**src/rtl/btn_pkg.sv**
```systemverilog
// Shared definitions for the button conditioner: repeat FSM states,
// button index constants and channel count.
package btn_pkg;

  typedef enum logic [1:0] {
    IDLE,
    DELAY,
    REPEAT
  } rep_state_t;

  localparam int unsigned NUM_BTN = 5;

  localparam int unsigned U = 0;
  localparam int unsigned L = 1;
  localparam int unsigned C = 2;
  localparam int unsigned R = 3;
  localparam int unsigned D = 4;

endpackage

```
**src/rtl/btn_chan.sv**
```systemverilog
// One button channel: 2-flop synchronizer, tick-sampled debouncer with
// registered press pulse, and an IDLE/DELAY/REPEAT auto-repeat FSM.
module btn_chan
  import btn_pkg::*;
#(
  parameter int unsigned STABLE_CNT = 20,
  parameter int unsigned REPEAT_DLY = 500,
  parameter int unsigned REPEAT_PER = 100
) (
  input  logic clk,
  input  logic rst,
  input  logic btn_raw,
  input  logic tick,
  output logic lvl,
  output logic prs,
  output logic rep
);

  localparam int unsigned RMAX = (REPEAT_DLY > REPEAT_PER) ? REPEAT_DLY : REPEAT_PER;
  localparam int unsigned RW   = $clog2(RMAX + 1);

  localparam logic [7:0]    STB_LAST = 8'(STABLE_CNT - 1);
  localparam logic [RW-1:0] DLY_LAST = RW'(REPEAT_DLY - 1);
  localparam logic [RW-1:0] PER_LAST = RW'(REPEAT_PER - 1);

  logic          sync1;
  logic          sync2;
  logic [7:0]    scnt;
  logic          accept;
  rep_state_t    state;
  rep_state_t    state_nxt;
  logic [RW-1:0] rcnt;
  logic [RW-1:0] rcnt_nxt;
  logic          rep_nxt;

  // Level flips on this tick: synchronized input has differed for STABLE_CNT ticks
  always_comb accept = tick && (sync2 != lvl) && (scnt == STB_LAST);

  // Two-flop synchronizer for the raw asynchronous button
  always_ff @(posedge clk or posedge rst) begin
    if (rst) begin
      sync1 <= 1'b0;
      sync2 <= 1'b0;
    end else begin
      sync1 <= btn_raw;
      sync2 <= sync1;
    end
  end

  // Debouncer: count consecutive differing ticks, flip level and pulse on press
  always_ff @(posedge clk or posedge rst) begin
    if (rst) begin
      scnt <= '0;
      lvl  <= 1'b0;
      prs  <= 1'b0;
    end else begin
      prs <= 1'b0;
      if (tick) begin
        if (sync2 != lvl) begin
          if (scnt == STB_LAST) begin
            scnt <= '0;
            lvl  <= ~lvl;
            prs  <= ~lvl;
          end else begin
            scnt <= scnt + 8'd1;
          end
        end else begin
          scnt <= '0;
        end
      end
    end
  end

  // Repeat FSM state, tick counter and registered repeat pulse
  always_ff @(posedge clk or posedge rst) begin
    if (rst) begin
      state <= IDLE;
      rcnt  <= '0;
      rep   <= 1'b0;
    end else begin
      state <= state_nxt;
      rcnt  <= rcnt_nxt;
      rep   <= rep_nxt;
    end
  end

  // Repeat FSM next state: level edges take priority over tick counting, so a
  // release on a repeat-due tick issues no pulse
  always_comb begin
    state_nxt = state;
    rcnt_nxt  = rcnt;
    rep_nxt   = 1'b0;
    if (accept && !lvl) begin
      state_nxt = DELAY;
      rcnt_nxt  = '0;
      rep_nxt   = 1'b1;
    end else if (accept && lvl) begin
      state_nxt = IDLE;
      rcnt_nxt  = '0;
    end else if (tick) begin
      case (state)
        DELAY: begin
          if (rcnt == DLY_LAST) begin
            state_nxt = REPEAT;
            rcnt_nxt  = '0;
            rep_nxt   = 1'b1;
          end else begin
            rcnt_nxt = rcnt + RW'(1);
          end
        end
        REPEAT: begin
          if (rcnt == PER_LAST) begin
            rcnt_nxt = '0;
            rep_nxt  = 1'b1;
          end else begin
            rcnt_nxt = rcnt + RW'(1);
          end
        end
        default: rcnt_nxt = '0;
      endcase
    end
  end

endmodule

```
**src/rtl/btn_cond.sv**
```systemverilog
// Five-button conditioner: shared sample-tick prescaler feeding five
// independent debounce/auto-repeat channels.
module btn_cond
  import btn_pkg::*;
#(
  parameter int unsigned SAMPLE_DIV = 100000,
  parameter int unsigned STABLE_CNT = 20,
  parameter int unsigned REPEAT_DLY = 500,
  parameter int unsigned REPEAT_PER = 100
) (
  input  logic               CLK,
  input  logic               RESET,
  input  logic [NUM_BTN-1:0] BTN,
  output logic [NUM_BTN-1:0] BTN_LVL,
  output logic [NUM_BTN-1:0] BTN_PRS,
  output logic [NUM_BTN-1:0] BTN_REP
);

  localparam int unsigned   PW       = $clog2(SAMPLE_DIV);
  localparam logic [PW-1:0] DIV_LAST = PW'(SAMPLE_DIV - 1);

  logic [PW-1:0] pcnt;
  logic          tick;

  // Sample tick in the single clock where the prescaler sits at its last count
  always_comb tick = (pcnt == DIV_LAST);

  // Prescaler counting 0..SAMPLE_DIV-1 and wrapping
  always_ff @(posedge CLK or posedge RESET) begin
    if (RESET) begin
      pcnt <= '0;
    end else if (tick) begin
      pcnt <= '0;
    end else begin
      pcnt <= pcnt + PW'(1);
    end
  end

  for (genvar i = 0; i < NUM_BTN; i++) begin : g_chan
    btn_chan #(
      .STABLE_CNT(STABLE_CNT),
      .REPEAT_DLY(REPEAT_DLY),
      .REPEAT_PER(REPEAT_PER)
    ) u_chan (
      .clk    (CLK),
      .rst    (RESET),
      .btn_raw(BTN[i]),
      .tick   (tick),
      .lvl    (BTN_LVL[i]),
      .prs    (BTN_PRS[i]),
      .rep    (BTN_REP[i])
    );
  end

endmodule

```
**config.mk**
```make
export PLATFORM = ihp-sg13g2
export DESIGN_NAME = btn_cond
export DESIGN_NICKNAME = d
export VERILOG_FILES = /design/src/rtl/btn_pkg.sv /design/src/rtl/btn_chan.sv /design/src/rtl/btn_cond.sv
export SDC_FILE = /design/constraint.sdc
export NUM_CORES = 1
export LEC_CHECK = 0
export BUFFER_PORTS_ARGS = -buffer_cell sg13g2_buf_2
export CAP_MARGIN = 40
export CORE_UTILIZATION = 51
export CTS_BUF_LIST = sg13g2_buf_8
export DETAILED_ROUTE_END_ITERATION = 7
export PLACE_DENSITY = 0.74
export SLEW_MARGIN = 20
export SYNTH_ARGS = -nofsm -noshare
export SYNTH_HDL_FRONTEND = slang
export SYNTH_HIERARCHICAL = 1
export SYNTH_SLANG_ARGS = --single-unit
```
**constraint.sdc**
```tcl
create_clock -name CLK -period 2.65 [get_ports CLK]
set_clock_uncertainty 0.2 [all_clocks]
set_input_delay 0.265 -clock CLK [delete_from_list [all_inputs] [get_ports CLK]]
set_output_delay 0.265 -clock CLK [all_outputs]
set_load 0.01 [all_outputs]
```
==> out/results.md, run 1 <==
GRT
* largest net degree at the start of global routing: 17
* first-pass GRT wire length: 30500 µm
* number of antenna violations at the first check in global routing: 0
* number of global-route vias before repair: 5349
* GRT overflow: 0
* GRT Overall Usage: 6.77%

STA
* pins over their fanout limit: 1
* Final period util: 87.5%
* worst-margin pin slew: 0.395 ns
* Fmax: 0.431 GHz
* final setup violation count: 0
* worst relative slew slack: 84.2%
* Total Negative Setup Slacks: 0 ns
* Final Max Tran Viols: 0
* hold violation total from the final report: 0
* RSZ-0062 raised after global routing: false
* post-route minimum period: 2.32 ns

Route
* Pre-Repair DR Iteration Count: 4
* final routed DRC violation total: 0
* routed wire length per instance: 21.1 µm
* violation count after the first detailed-routing iteration: 288
* detailed-route via count: 5329
* Vias per Instance: 6.32
* count of antenna-violating nets left after detailed routing: 0
* Final Routed Wirelength: 17800 µm

Worst setup path
* endpoint of the worst-slack reg-to-reg timing path: g_chan[3].u_chan/rcnt[6]
* number of cell instances on the worst register-to-register path: 9
* Worst path depth: 9
* data arrival time of the critical path: 2.30 ns
* worst-path maximum fanout: 7
* type of element capturing the critical path: flip-flop
* required time of the critical path: 2.63 ns
* Worst path most repeated cell: sg13g2_nor4_2
* cell with the biggest individual delay on the critical path: sg13g2_nor4_2
* class of the most critical setup path: flip-flop to flip-flop
* Setup crit start kind: flip-flop
* FF-to-FF setup slack: 0.33 ns
* CP Launch Point: pcnt[0]
* capturing instance or port of the critical path: g_chan[3].u_chan/rcnt[6]
* cell chain of the critical path: and4_1 > nand2_1 > nor4_2 > buf_1 > nand3_1 > nor4_2 > a221oi_1 > o21ai_1 > nor2_1
* buffers and inverters on the worst path: 1
* gate family responsible for the most delay along the worst path: simple AND/OR/NAND/NOR gates
* critical path's largest stage delay: 0.31 ns
* R2R Path Start: pcnt[0]

CTS
* clock buffer count from CTS: 49
* number of H-tree levels: 5
* number of buffers on the longest clock path: 3
* CTS tree: done
* TritonCTS Sinks: 137
* master cell of the clock root buffer: sg13g2_buf_8
* number of setup buffers added after CTS: 0
* Clk pin slew, worst setup/hold paths: 0.03 ns
* quantity of gates resized following cts: 0
* clock latency of the later-clocked register in the worst-skew pair: 0.30 ns

Synth
* net count after synthesis: 733
* FF+latch count, synth: 137
* Avg Inst Size Synth: 17.2 µm²
* Gate Count Post-Synth: 726
* distinct cell type count of the synthesized netlist: 26
* Cell Area, Synth: 12500 µm²
* fraction of the yosys area taken by sequential cells: 53.7%
* Synthesis Warnings: 8

Power
* Pleak: 713 nW
* largest voltage drop on the vdd net: 11.1 mV
* total power density per cell area: 343 nW/µm²

Cells and area
* synth-to-layout area growth: 13.5%
* post-route insts no fill: 843
* filler instances: 1211
* diodes inserted: 0
* share of final-layout standard cells stronger than drive strength 1: 9.25%
* Post-layout nets: 843

Floorplan
* Die Footprint: 36700 µm²
* width of the die: 191 µm
* number of standard-cell rows in the floorplan: 41
* floorplan core area: 24200 µm²
* number of top-level design ports: 22
* Die H: 191 µm
* well-tap cell count: 0
* initial core utilization: 51.7%

Placed design
* number of placed instances with taps included: 775
* RD Place Congestion: 0.446
* number of buffer cells added on primary ports: 21
* post-detailed-placement half-perimeter wirelength: 12700 µm

Run
* count of max-cap constraint violations: 0

Outcome
* status: finished with violations
* violations in the final reports: max-fanout violations

Worst hold path
* worst hold-check path type: flip-flop to flip-flop

synth_stat cells, drive strengths merged:
library cell,count,area (µm²)
a22oi,15,163
o21ai,61,553
and4,6,87.1
nand2b,30,272
nor3,53,495
a21oi,21,191
a221oi,5,72.6
nand3b,15,191
nor2,68,494
nand3,42,381
a21o,30,381
or2,12,109
or3,6,76.2
xor2,35,508
nor2b,5,45.4
nand4,20,218
buf,5,118
nand2,64,464
dfrbpq,137,6710
and2,10,90.7
and3,6,76.2
nor4,12,196
xnor2,25,363
inv,43,234
registers in the layout (all words and copies together) (netlist names):
signal and cells:
g_chan.u_chan/rcnt 45, pcnt 17, g_chan.u_chan/sync2 5, g_chan.u_chan/rep 5, g_chan.u_chan/lvl 5, g_chan.u_chan/scnt 40, g_chan.u_chan/sync1 5, g_chan.u_chan/state 10
g_chan.u_chan/prs 5
cell families after synthesis:
logic type	count (synthesis)	synth area share [%]
buffers and inverters	48	2.82
AO/OA/AOI/OAI	132	10.9
AND/OR/NAND/NOR	349	25.6
XOR/XNOR	60	6.97
flip-flops	137	53.7
area by class of cell:
cell class,instances,area [µm²],share of cell area (%)
clock buffer,49,1160,8.16
clock inverter,9,49.0,0.346
inverter,43,234,1.65
multi-input combinational,541,5430,38.3
sequential,137,6710,47.4
timing repair buffer,64,593,4.19
cell usage in the layout (no fill, tap or decap), types with 20 or more instances in the layout:
cell type	count
sg13g2_nand2_1	64
sg13g2_nor3_1	51
sg13g2_nand2b_1	30
sg13g2_nand4_1	20
sg13g2_o21ai_1	61
sg13g2_a21o_1	30
sg13g2_nand3_1	42
sg13g2_buf_8	49
sg13g2_xnor2_1	25
sg13g2_a21oi_1	21
sg13g2_buf_1	33
sg13g2_dfrbpq_1	137
sg13g2_inv_1	52
sg13g2_buf_2	21
sg13g2_xor2_1	35
sg13g2_nor2_1	68
worst min path at each step:
stage                                 startpoint                  endpoint  depth (start not counted)
final                                    pcnt[3]                   pcnt[3]                          1
after global routing                       RESET  g_chan[0].u_chan/rcnt[2]                          2
after global placement    g_chan[1].u_chan/sync1    g_chan[1].u_chan/sync2                          0
after CTS                                pcnt[3]                   pcnt[3]                          1
after floorplan           g_chan[0].u_chan/sync1    g_chan[0].u_chan/sync2                          0
after detailed placement  g_chan[1].u_chan/sync1    g_chan[1].u_chan/sync2                          0
per-stage QoR:
step | cell area [µm²] | worst slack (ns) | total power [W] | hold WS, ns | utilization, %
global route | 14200 | 0.0946 | 0.00500 | 0.109 | 58.6
global placement | 12800 | 0.449 | 0.00287 | -0.0161 | 53.0
finish | 14200 | 0.330 | 0.00487 | 0.102 | 58.6
CTS | 14200 | 0.295 | 0.00489 | 0.102 | 58.6
detailed placement | 12800 | 0.310 | 0.00287 | -0.0158 | 53.0
floorplan | 12500 | 0.403 | 0.00285 | -0.0164 | -
where the power goes:
part,total (W),switching [W],internal [W]
clock,0.00201,0.000653,0.00136
sequential,0.00280,0.00000360,0.00280
combinational,0.0000528,0.0000345,0.0000183
total,0.00487,0.000691,0.00417
timing repair:
item	CTS	global route
hold buffers	10	0
setup endpoints to repair	0	0
endpoints found under the hold margin	10	0
layer usage:
metal	global-route usage (%)	wire, µm	share of wire [%]	up-vias
Metal5	0	5	0.028	-
Metal3	9.95	7130	40	85
Metal2	18.0	10200	57	2371
Metal4	0	428	2.4	2
Metal1	-	-	-	2871
No activity file was read; power rests on OpenSTA's default activity.
==> run 2: changes to the inputs <==
==> constraint.sdc (replaced) <==
create_clock -name CLK -period 2.4 [get_ports CLK]
set_clock_uncertainty 0.2 [all_clocks]
set_input_delay 0.24 -clock CLK [delete_from_list [all_inputs] [get_ports CLK]]
set_output_delay 0.24 -clock CLK [all_outputs]
set_load 0.01 [all_outputs]
==> out/results.md, run 2 (synthesis results as in run 1) <==
Cells and area
* Post-layout nets: 849, was 843
* most used cells in the layout excluding fill and tap cells: sg13g2_dfrbpq_1 (137), sg13g2_nor2_1 (68), sg13g2_nand2_1 (64), sg13g2_o21ai_1 (61), sg13g2_inv_1 (52), unchanged
* Regs by FF count: g_chan.u_chan/rcnt x45, g_chan.u_chan/scnt x40, pcnt x17, unchanged
* top register by number of flip-flops: g_chan.u_chan/rcnt, unchanged
* number of flip-flops in the largest register: 45, unchanged
* diodes inserted: 0, unchanged
* post-route insts no fill: 849, was 843
* most frequent standard cell in the layout excluding fill and tap cells: sg13g2_dfrbpq_1, unchanged
* synth-to-layout area growth: 13.8%, was 13.5%
* share of final-layout standard cells stronger than drive strength 1: 9.78%, was 9.25%

Worst setup path
* endpoint of the worst-slack reg-to-reg timing path: g_chan[2].u_chan/rcnt[6], was g_chan[3].u_chan/rcnt[6]
* Setup crit start kind: flip-flop, unchanged
* cell with the biggest individual delay on the critical path: sg13g2_nor4_2, unchanged
* Worst path most repeated cell: sg13g2_nor4_2, unchanged
* critical path's largest stage delay: 0.28 ns, was 0.31 ns
* data arrival time of the critical path: 2.14 ns, was 2.30 ns
* number of cell instances on the worst register-to-register path: 9, unchanged
* FF-to-FF setup slack: 0.24 ns, was 0.33 ns
* worst-path maximum fanout: 7, unchanged
* cell chain of the critical path: and4_1 > nand2_1 > nor4_2 > buf_2 > nand3_1 > nor4_2 > a221oi_1 > o21ai_1 > nor2_1, was and4_1 > nand2_1 > nor4_2 > buf_1 > nand3_1 > nor4_2 > a221oi_1 > o21ai_1 > nor2_1
* required time of the critical path: 2.38 ns, was 2.63 ns
* gate family responsible for the most delay along the worst path: simple AND/OR/NAND/NOR gates, unchanged
* class of the most critical setup path: flip-flop to flip-flop, unchanged
* R2R Path Start: pcnt[0], unchanged
* type of element capturing the critical path: flip-flop, unchanged
* buffers and inverters on the worst path: 1, unchanged

Placed design
* RD Place Congestion: 0.448, was 0.446
* post-detailed-placement half-perimeter wirelength: 13000 µm, was 12700 µm
* number of buffer cells added on primary ports: 21, unchanged
* number of placed instances with taps included: 778, was 775
* Worst Setup Slack post-DPL: 0.190 ns, was 0.310 ns

GRT
* GRT overflow: 0, unchanged
* GRT Overall Usage: 7.13%, was 6.77%
* largest net degree at the start of global routing: 17, unchanged
* number of antenna violations at the first check in global routing: 0, unchanged
* first-pass GRT wire length: 31900 µm, was 30500 µm
* number of global-route vias before repair: 5500, was 5349

CTS
* clock buffer count from CTS: 49, unchanged
* clock latency of the later-clocked register in the worst-skew pair: 0.30 ns, about the same
* number of H-tree levels: 5, unchanged
* CTS tree: done, unchanged
* number of buffers on the longest clock path: 3, unchanged
* TritonCTS Sinks: 137, unchanged
* master cell of the clock root buffer: sg13g2_buf_8, unchanged
* Clk pin slew, worst setup/hold paths: 0.03 ns, about the same

STA
* post-route minimum period: 2.16 ns, was 2.32 ns
* RSZ-0062 raised after global routing: false, unchanged
* Fmax: 0.462 GHz, was 0.431 GHz
* worst relative slew slack: 84.5%, was 84.2%
* hold violation total from the final report: 1, was 0
* worst-margin pin slew: 0.390 ns, was 0.395 ns
* Final period util: 90.1%, was 87.5%
* pins over their fanout limit: 1, unchanged
* final setup violation count: 0, unchanged
* minimum setup slack in the final design: 0.238 ns, was 0.330 ns
* Total Negative Setup Slacks: 0 ns, unchanged
* Final Max Tran Viols: 0, unchanged
* final hold slack: -0.00119 ns, was 0.102 ns

Floorplan
* number of standard-cell rows in the floorplan: 41, unchanged
* Die Footprint: 36700 µm², unchanged
* initial core utilization: 51.7%, unchanged
* width of the die: 191 µm, unchanged
* Die H: 191 µm, unchanged
* floorplan core area: 24200 µm², unchanged
* number of top-level design ports: 22, unchanged
* well-tap cell count: 0, unchanged

Power
* total power density per cell area: 379 nW/µm², was 343 nW/µm²
* largest voltage drop on the vdd net: 6.75 mV, was 11.1 mV
* Power Total: 0.00538 W, was 0.00487 W
* Pleak: 702 nW, was 713 nW

Run
* count of max-cap constraint violations: 0, unchanged

Outcome
* status: finished with violations, unchanged
* violations in the final reports: negative hold slack, max-fanout violations, was max-fanout violations

Route
* routed wire length per instance: 21.6 µm, was 21.1 µm
* Vias per Instance: 6.44, was 6.32
* WL Metal2: 10800 µm, was 10200 µm
* Final Routed Wirelength: 18300 µm, was 17800 µm
* final routed DRC violation total: 0, unchanged
* count of antenna-violating nets left after detailed routing: 0, unchanged
* Pre-Repair DR Iteration Count: 4, unchanged
* routed length on Metal3: 7070 µm, was 7130 µm
* top routing layer in use: Metal5, unchanged
* violation count after the first detailed-routing iteration: 276, was 288
* Metal4 layer wire length in the routed design: 425 µm, was 428 µm
* detailed-route via count: 5468, was 5329

Worst hold path
* hold path start: g_chan[2].u_chan/sync1, was pcnt[3]
* Hold Crit Depth: 0, was 1
* worst hold-check path type: flip-flop to flip-flop, unchanged
* Endpoint, Worst Hold: g_chan[2].u_chan/sync2, was pcnt[3]

## run 2: cell count changes in the layout (fill, tap and decap cells not counted)
cell                  previous run  this run
sg13g2_buf_1                    33        36
sg13g2_buf_2                    21        25
sg13g2_dlygate4sd3_1            10         9
sg13g2_nor3_1                   51        50
sg13g2_nor3_2                    2         3
## run 2: worst max path at each step
stage                                      endpoint  slack, ns  startpoint  cells past startpoint
after CTS                  g_chan[4].u_chan/rcnt[6]       0.17     pcnt[0]                     10
after floorplan            g_chan[0].u_chan/rcnt[6]       0.15     pcnt[1]                      9
after detailed placement   g_chan[4].u_chan/rcnt[6]       0.19     pcnt[0]                     10
after global routing      g_chan[2].u_chan/state[0]       0.01     pcnt[0]                     11
after global placement     g_chan[4].u_chan/rcnt[6]       0.28     pcnt[0]                     10
final                      g_chan[2].u_chan/rcnt[6]       0.24     pcnt[0]                      9
## run 2: per-stage QoR
stage / cell area (µm²) / util, %
2_1_floorplan: 12500 / -
3_3_place_gp: 12800 / 53.1
3_5_place_dp: 12800 / 53.1
4_1_cts: 14200 / 58.6
5_1_grt: 14200 / 58.8
6_report: 14200 / 58.8
## run 2: final cells by class
type	count	area (µm²)
fill	1247	9960
sequential	137	6710
multi-input combinational	541	5430
clock buffer	49	1160
timing repair buffer	70	635
inverter	43	234
clock inverter	9	49.0
## run 2: timing repair
item | 4_1_cts | 5_1_grt
resized for setup | 0 | 2
endpoints found under the setup margin | 0 | 10
endpoints found under the hold margin | 8 | 1
setup buffers | 0 | 4
hold buffers | 8 | 1
## run 2: per-layer routing
metal   track usage (%)  up-vias
Metal2             19.8     2462
Metal3             9.86      106
Metal4                0        6
Metal5                0        -
Metal1                -     2894
## run 2: where the power goes
group / total (W) / switching (W) / internal (W)
combinational: 0.0000577 / 0.0000383 / 0.0000193
clock: 0.00223 / 0.000733 / 0.00150
sequential: 0.00309 / 0.00000425 / 0.00309
total: 0.00538 / 0.000775 / 0.00461
==> run 3: changes to the inputs <==
--- a/config.mk
+++ b/config.mk
@@ -5,6 +5,7 @@
 export SDC_FILE = /design/constraint.sdc
 export NUM_CORES = 1
 export LEC_CHECK = 0
+export ABC_AREA = 1
 export BUFFER_PORTS_ARGS = -buffer_cell sg13g2_buf_2
 export CAP_MARGIN = 40
 export CORE_UTILIZATION = 51
==> out/results.md, run 3 <==
Worst setup path
* buffers and inverters on the worst path: 3, was 1
* worst-path maximum fanout: 8, was 7
* cell with the biggest individual delay on the critical path: sg13g2_dfrbpq_1, was sg13g2_nor4_2
* type of element capturing the critical path: flip-flop, unchanged
* class of the most critical setup path: flip-flop to flip-flop, unchanged
* gate family responsible for the most delay along the worst path: simple AND/OR/NAND/NOR gates, unchanged
* data arrival time of the critical path: 1.92 ns, was 2.14 ns
* critical path's largest stage delay: 0.21 ns, was 0.28 ns
* Setup crit start kind: flip-flop, unchanged
* required time of the critical path: 2.38 ns, about the same
* cell chain of the critical path: nand2_2 > nor3_2 > nand3_1 > inv_1 > buf_2 > inv_2 > nor3_2 > and2_2 > nand3_1 > xor2_1 > nor2_2, was and4_1 > nand2_1 > nor4_2 > buf_2 > nand3_1 > nor4_2 > a221oi_1 > o21ai_1 > nor2_1
* FF-to-FF setup slack: 0.46 ns, was 0.24 ns

Power
* Power Total: 0.00537 W, was 0.00538 W
* Pleak: 700 nW, was 702 nW
* total power density per cell area: 375 nW/µm², was 379 nW/µm²
* largest voltage drop on the vdd net: 9.57 mV, was 6.75 mV

Floorplan
* initial core utilization: 51.9%, was 51.7%
* Die Footprint: 36900 µm², was 36700 µm²
* Die H: 192 µm, was 191 µm
* width of the die: 192 µm, was 191 µm
* floorplan core area: 24300 µm², was 24200 µm²
* well-tap cell count: 0, unchanged
* number of top-level design ports: 22, unchanged
* number of standard-cell rows in the floorplan: 41, unchanged

Synth
* cell types with the highest counts after synthesis: sg13g2_dfrbpq_1 (137), sg13g2_inv_1 (109), sg13g2_nand2_1 (109), sg13g2_nor2_1 (109), sg13g2_nand3_1 (48), was sg13g2_dfrbpq_1 (137), sg13g2_nor2_1 (68), sg13g2_nand2_1 (64)
* net count after synthesis: 825, was 733
* main flop type after synthesis: sg13g2_dfrbpq_1, unchanged
* Gate Count Post-Synth: 818, was 726
* fraction of the yosys area taken by sequential cells: 53.3%, was 53.7%
* top cell type by total area after synthesis: sg13g2_dfrbpq_1, unchanged
* Synth area leaders: sg13g2_dfrbpq_1 (53%), sg13g2_nand2_1 (6.3%), sg13g2_nor2_1 (6.3%), was sg13g2_dfrbpq_1 (54%), sg13g2_o21ai_1 (4.4%), sg13g2_xor2_1 (4.1%)
* Cell Area, Synth: 12600 µm², was 12500 µm²
* library cell with the highest instance count after synthesis: sg13g2_dfrbpq_1, unchanged
* Avg Inst Size Synth: 15.4 µm², was 17.2 µm²
* Synthesis Warnings: 8, unchanged
* post-synth top area share: 53.3%, was 53.7%
* distinct cell type count of the synthesized netlist: 26, unchanged
* FF+latch count, synth: 137, unchanged

Cells and area
* filler instances: 1293, was 1247
* number of flip-flops in the largest register: 45, unchanged
* synth-to-layout area growth: 13.7%, was 13.8%
* most used cells in the layout excluding fill and tap cells: sg13g2_dfrbpq_1 (137), sg13g2_inv_1 (118), sg13g2_nand2_1 (109), sg13g2_nor2_1 (109), sg13g2_buf_8 (49), was sg13g2_dfrbpq_1 (137), sg13g2_nor2_1 (68), sg13g2_nand2_1 (64), sg13g2_o21ai_1 (61), sg13g2_inv_1 (52)
* diodes inserted: 0, unchanged
* sequential cell area in the final layout: 6710 µm², unchanged
* share of final-layout standard cells stronger than drive strength 1: 16.0%, was 9.78%
* top register by number of flip-flops: g_chan.u_chan/rcnt, unchanged
* most frequent standard cell in the layout excluding fill and tap cells: sg13g2_dfrbpq_1, unchanged
* footprint of the multi-input gates: 5130 µm², was 5430 µm²
* Non-Filler Cell Area, Final: 14300 µm², was 14200 µm²
* Post-layout nets: 930, was 849
* Regs by FF count: g_chan.u_chan/rcnt x45, g_chan.u_chan/scnt x40, pcnt x17, unchanged

CTS
* clock latency of the later-clocked register in the worst-skew pair: 0.30 ns, about the same
* Clk pin slew, worst setup/hold paths: 0.02 ns, was 0.03 ns
* TritonCTS Sinks: 137, unchanged
* number of buffers on the longest clock path: 3, unchanged
* number of H-tree levels: 5, unchanged
* clock buffer count from CTS: 49, unchanged
* CTS tree: done, unchanged
* quantity of gates resized following cts: 0, unchanged
* master cell of the clock root buffer: sg13g2_buf_8, unchanged

Worst hold path
* worst hold-check path type: primary input to async pin, was flip-flop to flip-flop

Route
* routed length on Metal3: 7520 µm, was 7070 µm
* final routed DRC violation total: 0, unchanged
* violation count after the first detailed-routing iteration: 274, was 276
* Pre-Repair DR Iteration Count: 4, unchanged
* Metal4 layer wire length in the routed design: 228 µm, was 425 µm
* count of antenna-violating nets left after detailed routing: 0, unchanged
* Final Routed Wirelength: 17200 µm, was 18300 µm
* WL Metal2: 9410 µm, was 10800 µm
* Vias per Instance: 5.66, was 6.44
* detailed-route via count: 5265, was 5468
* routed wire length per instance: 18.5 µm, was 21.6 µm

GRT
* GRT overflow: 0, unchanged
* number of antenna violations at the first check in global routing: 0, unchanged
* GRT Overall Usage: 6.66%, was 7.13%
* number of global-route vias before repair: 5386, was 5500
* first-pass GRT wire length: 29900 µm, was 31900 µm
* largest net degree at the start of global routing: 17, unchanged

Placed design
* post-detailed-placement half-perimeter wirelength: 12600 µm, was 13000 µm
* cell area reported after detailed placement: 12900 µm², was 12800 µm²
* RD Place Congestion: 0.471, was 0.448
* number of buffer cells added on primary ports: 21, unchanged

STA
* Final Max Tran Viols: 0, unchanged
* hold violation total from the final report: 0, was 1
* Total Negative Setup Slacks: 0 ns, unchanged
* final hold slack: 0.0419 ns, was -0.00119 ns
* RSZ-0062 raised after global routing: false, unchanged
* worst relative slew slack: 89.1%, was 84.5%
* pins over their fanout limit: 1, unchanged
* post-route minimum period: 1.94 ns, was 2.16 ns
* final setup violation count: 0, unchanged
* Final period util: 81.0%, was 90.1%
* Fmax: 0.514 GHz, was 0.462 GHz
* worst-margin pin slew: 0.274 ns, was 0.390 ns

Run
* count of max-cap constraint violations: 0, unchanged

Outcome
* violations in the final reports: max-fanout violations, was negative hold slack, max-fanout violations
* status: finished with violations, unchanged

==> run 3: cell count changes in the layout (fill, tap and decap cells not counted), moves of 16 or more <==
cell	change
sg13g2_a21o_1	-30
sg13g2_inv_1	+66
sg13g2_nand2_1	+45
sg13g2_nand2_2	+27
sg13g2_nand2b_1	-20
sg13g2_nor2_1	+41
sg13g2_nor2b_1	+34
sg13g2_nor3_1	-16
sg13g2_o21ai_1	-39
sg13g2_xor2_1	-23
==> run 3: area by class of cell <==
| type | count | area share (%) |
|---|---|---|
| clock inverter | 9 | 0.342 |
| clock buffer | 49 | 8.07 |
| timing repair buffer | 59 | 3.92 |
| multi-input combinational | 552 | 35.9 |
| sequential | 137 | 46.9 |
| inverter | 124 | 4.91 |
==> run 3: stage by stage <==
| step | setup WS [ns] | cells | util, % |
|---|---|---|---|
| after floorplan | 0.632 | 818 | - |
| after global placement | 0.551 | 862 | 53.4 |
| after detailed placement | 0.444 | 862 | 53.4 |
| after CTS | 0.432 | 930 | 59.0 |
| after global routing | 0.253 | 930 | 59.0 |
| final | 0.456 | 930 | 59.0 |
==> run 3: worst reg2reg max path, stage delays in order, from the launching register on <==
cell,delay (ns)
sg13g2_dfrbpq_1,0.21
sg13g2_nand2_2,0.09
sg13g2_nor3_2,0.18
sg13g2_nand3_1,0.17
sg13g2_inv_1,0.15
sg13g2_buf_2,0.16
sg13g2_inv_2,0.11
sg13g2_nor3_2,0.12
sg13g2_and2_2,0.14
sg13g2_nand3_1,0.11
sg13g2_xor2_1,0.13
sg13g2_nor2_2,0.05
==> run 3: what timing repair did <==
action                     in CTS  in global routing
setup buffers                   0                  0
hold buffers                   10                  0
setup endpoints to repair       0                  0
hold endpoints to repair       10                  0
==> run 3: power breakdown <==
| group | switching, W | internal (W) |
|---|---|---|
| logic | 0.0000367 | 0.0000174 |
| registers | 0.00000181 | 0.00309 |
| clock network | 0.000720 | 0.00150 |
==> run 3: final timing paths <==
check | endpoint | startpoint | cells after the start
min | pcnt[8] | RESET | 2
min in group CLK | pcnt[2] | pcnt[2] | 1
min reg2reg | pcnt[2] | pcnt[2] | 1
max reg2reg | g_chan[4].u_chan/rcnt[8] | pcnt[0] | 11
max | g_chan[4].u_chan/rcnt[8] | pcnt[0] | 11
max in group asynchronous | g_chan[2].u_chan/state[1] | RESET | 4
==> run 3: cell families after synthesis <==
| family | count (synthesis) | synth area share (%) |
|---|---|---|
| buffers and inverters | 129 | 5.87 |
| flip-flops | 137 | 53.3 |
| AND/OR/NAND/NOR | 452 | 31.7 |
| XOR/XNOR | 41 | 4.73 |
| AO/OA/AOI/OAI | 59 | 4.32 |
==> run 3: per-layer routing <==
layer   GRT usage, %  share of wire (%)  vias up
Metal2          16.5                 55     2275
Metal4             0                1.3        2
Metal5             0              0.012        -
Metal1             -                  -     2938
Metal3          10.7                 44       50
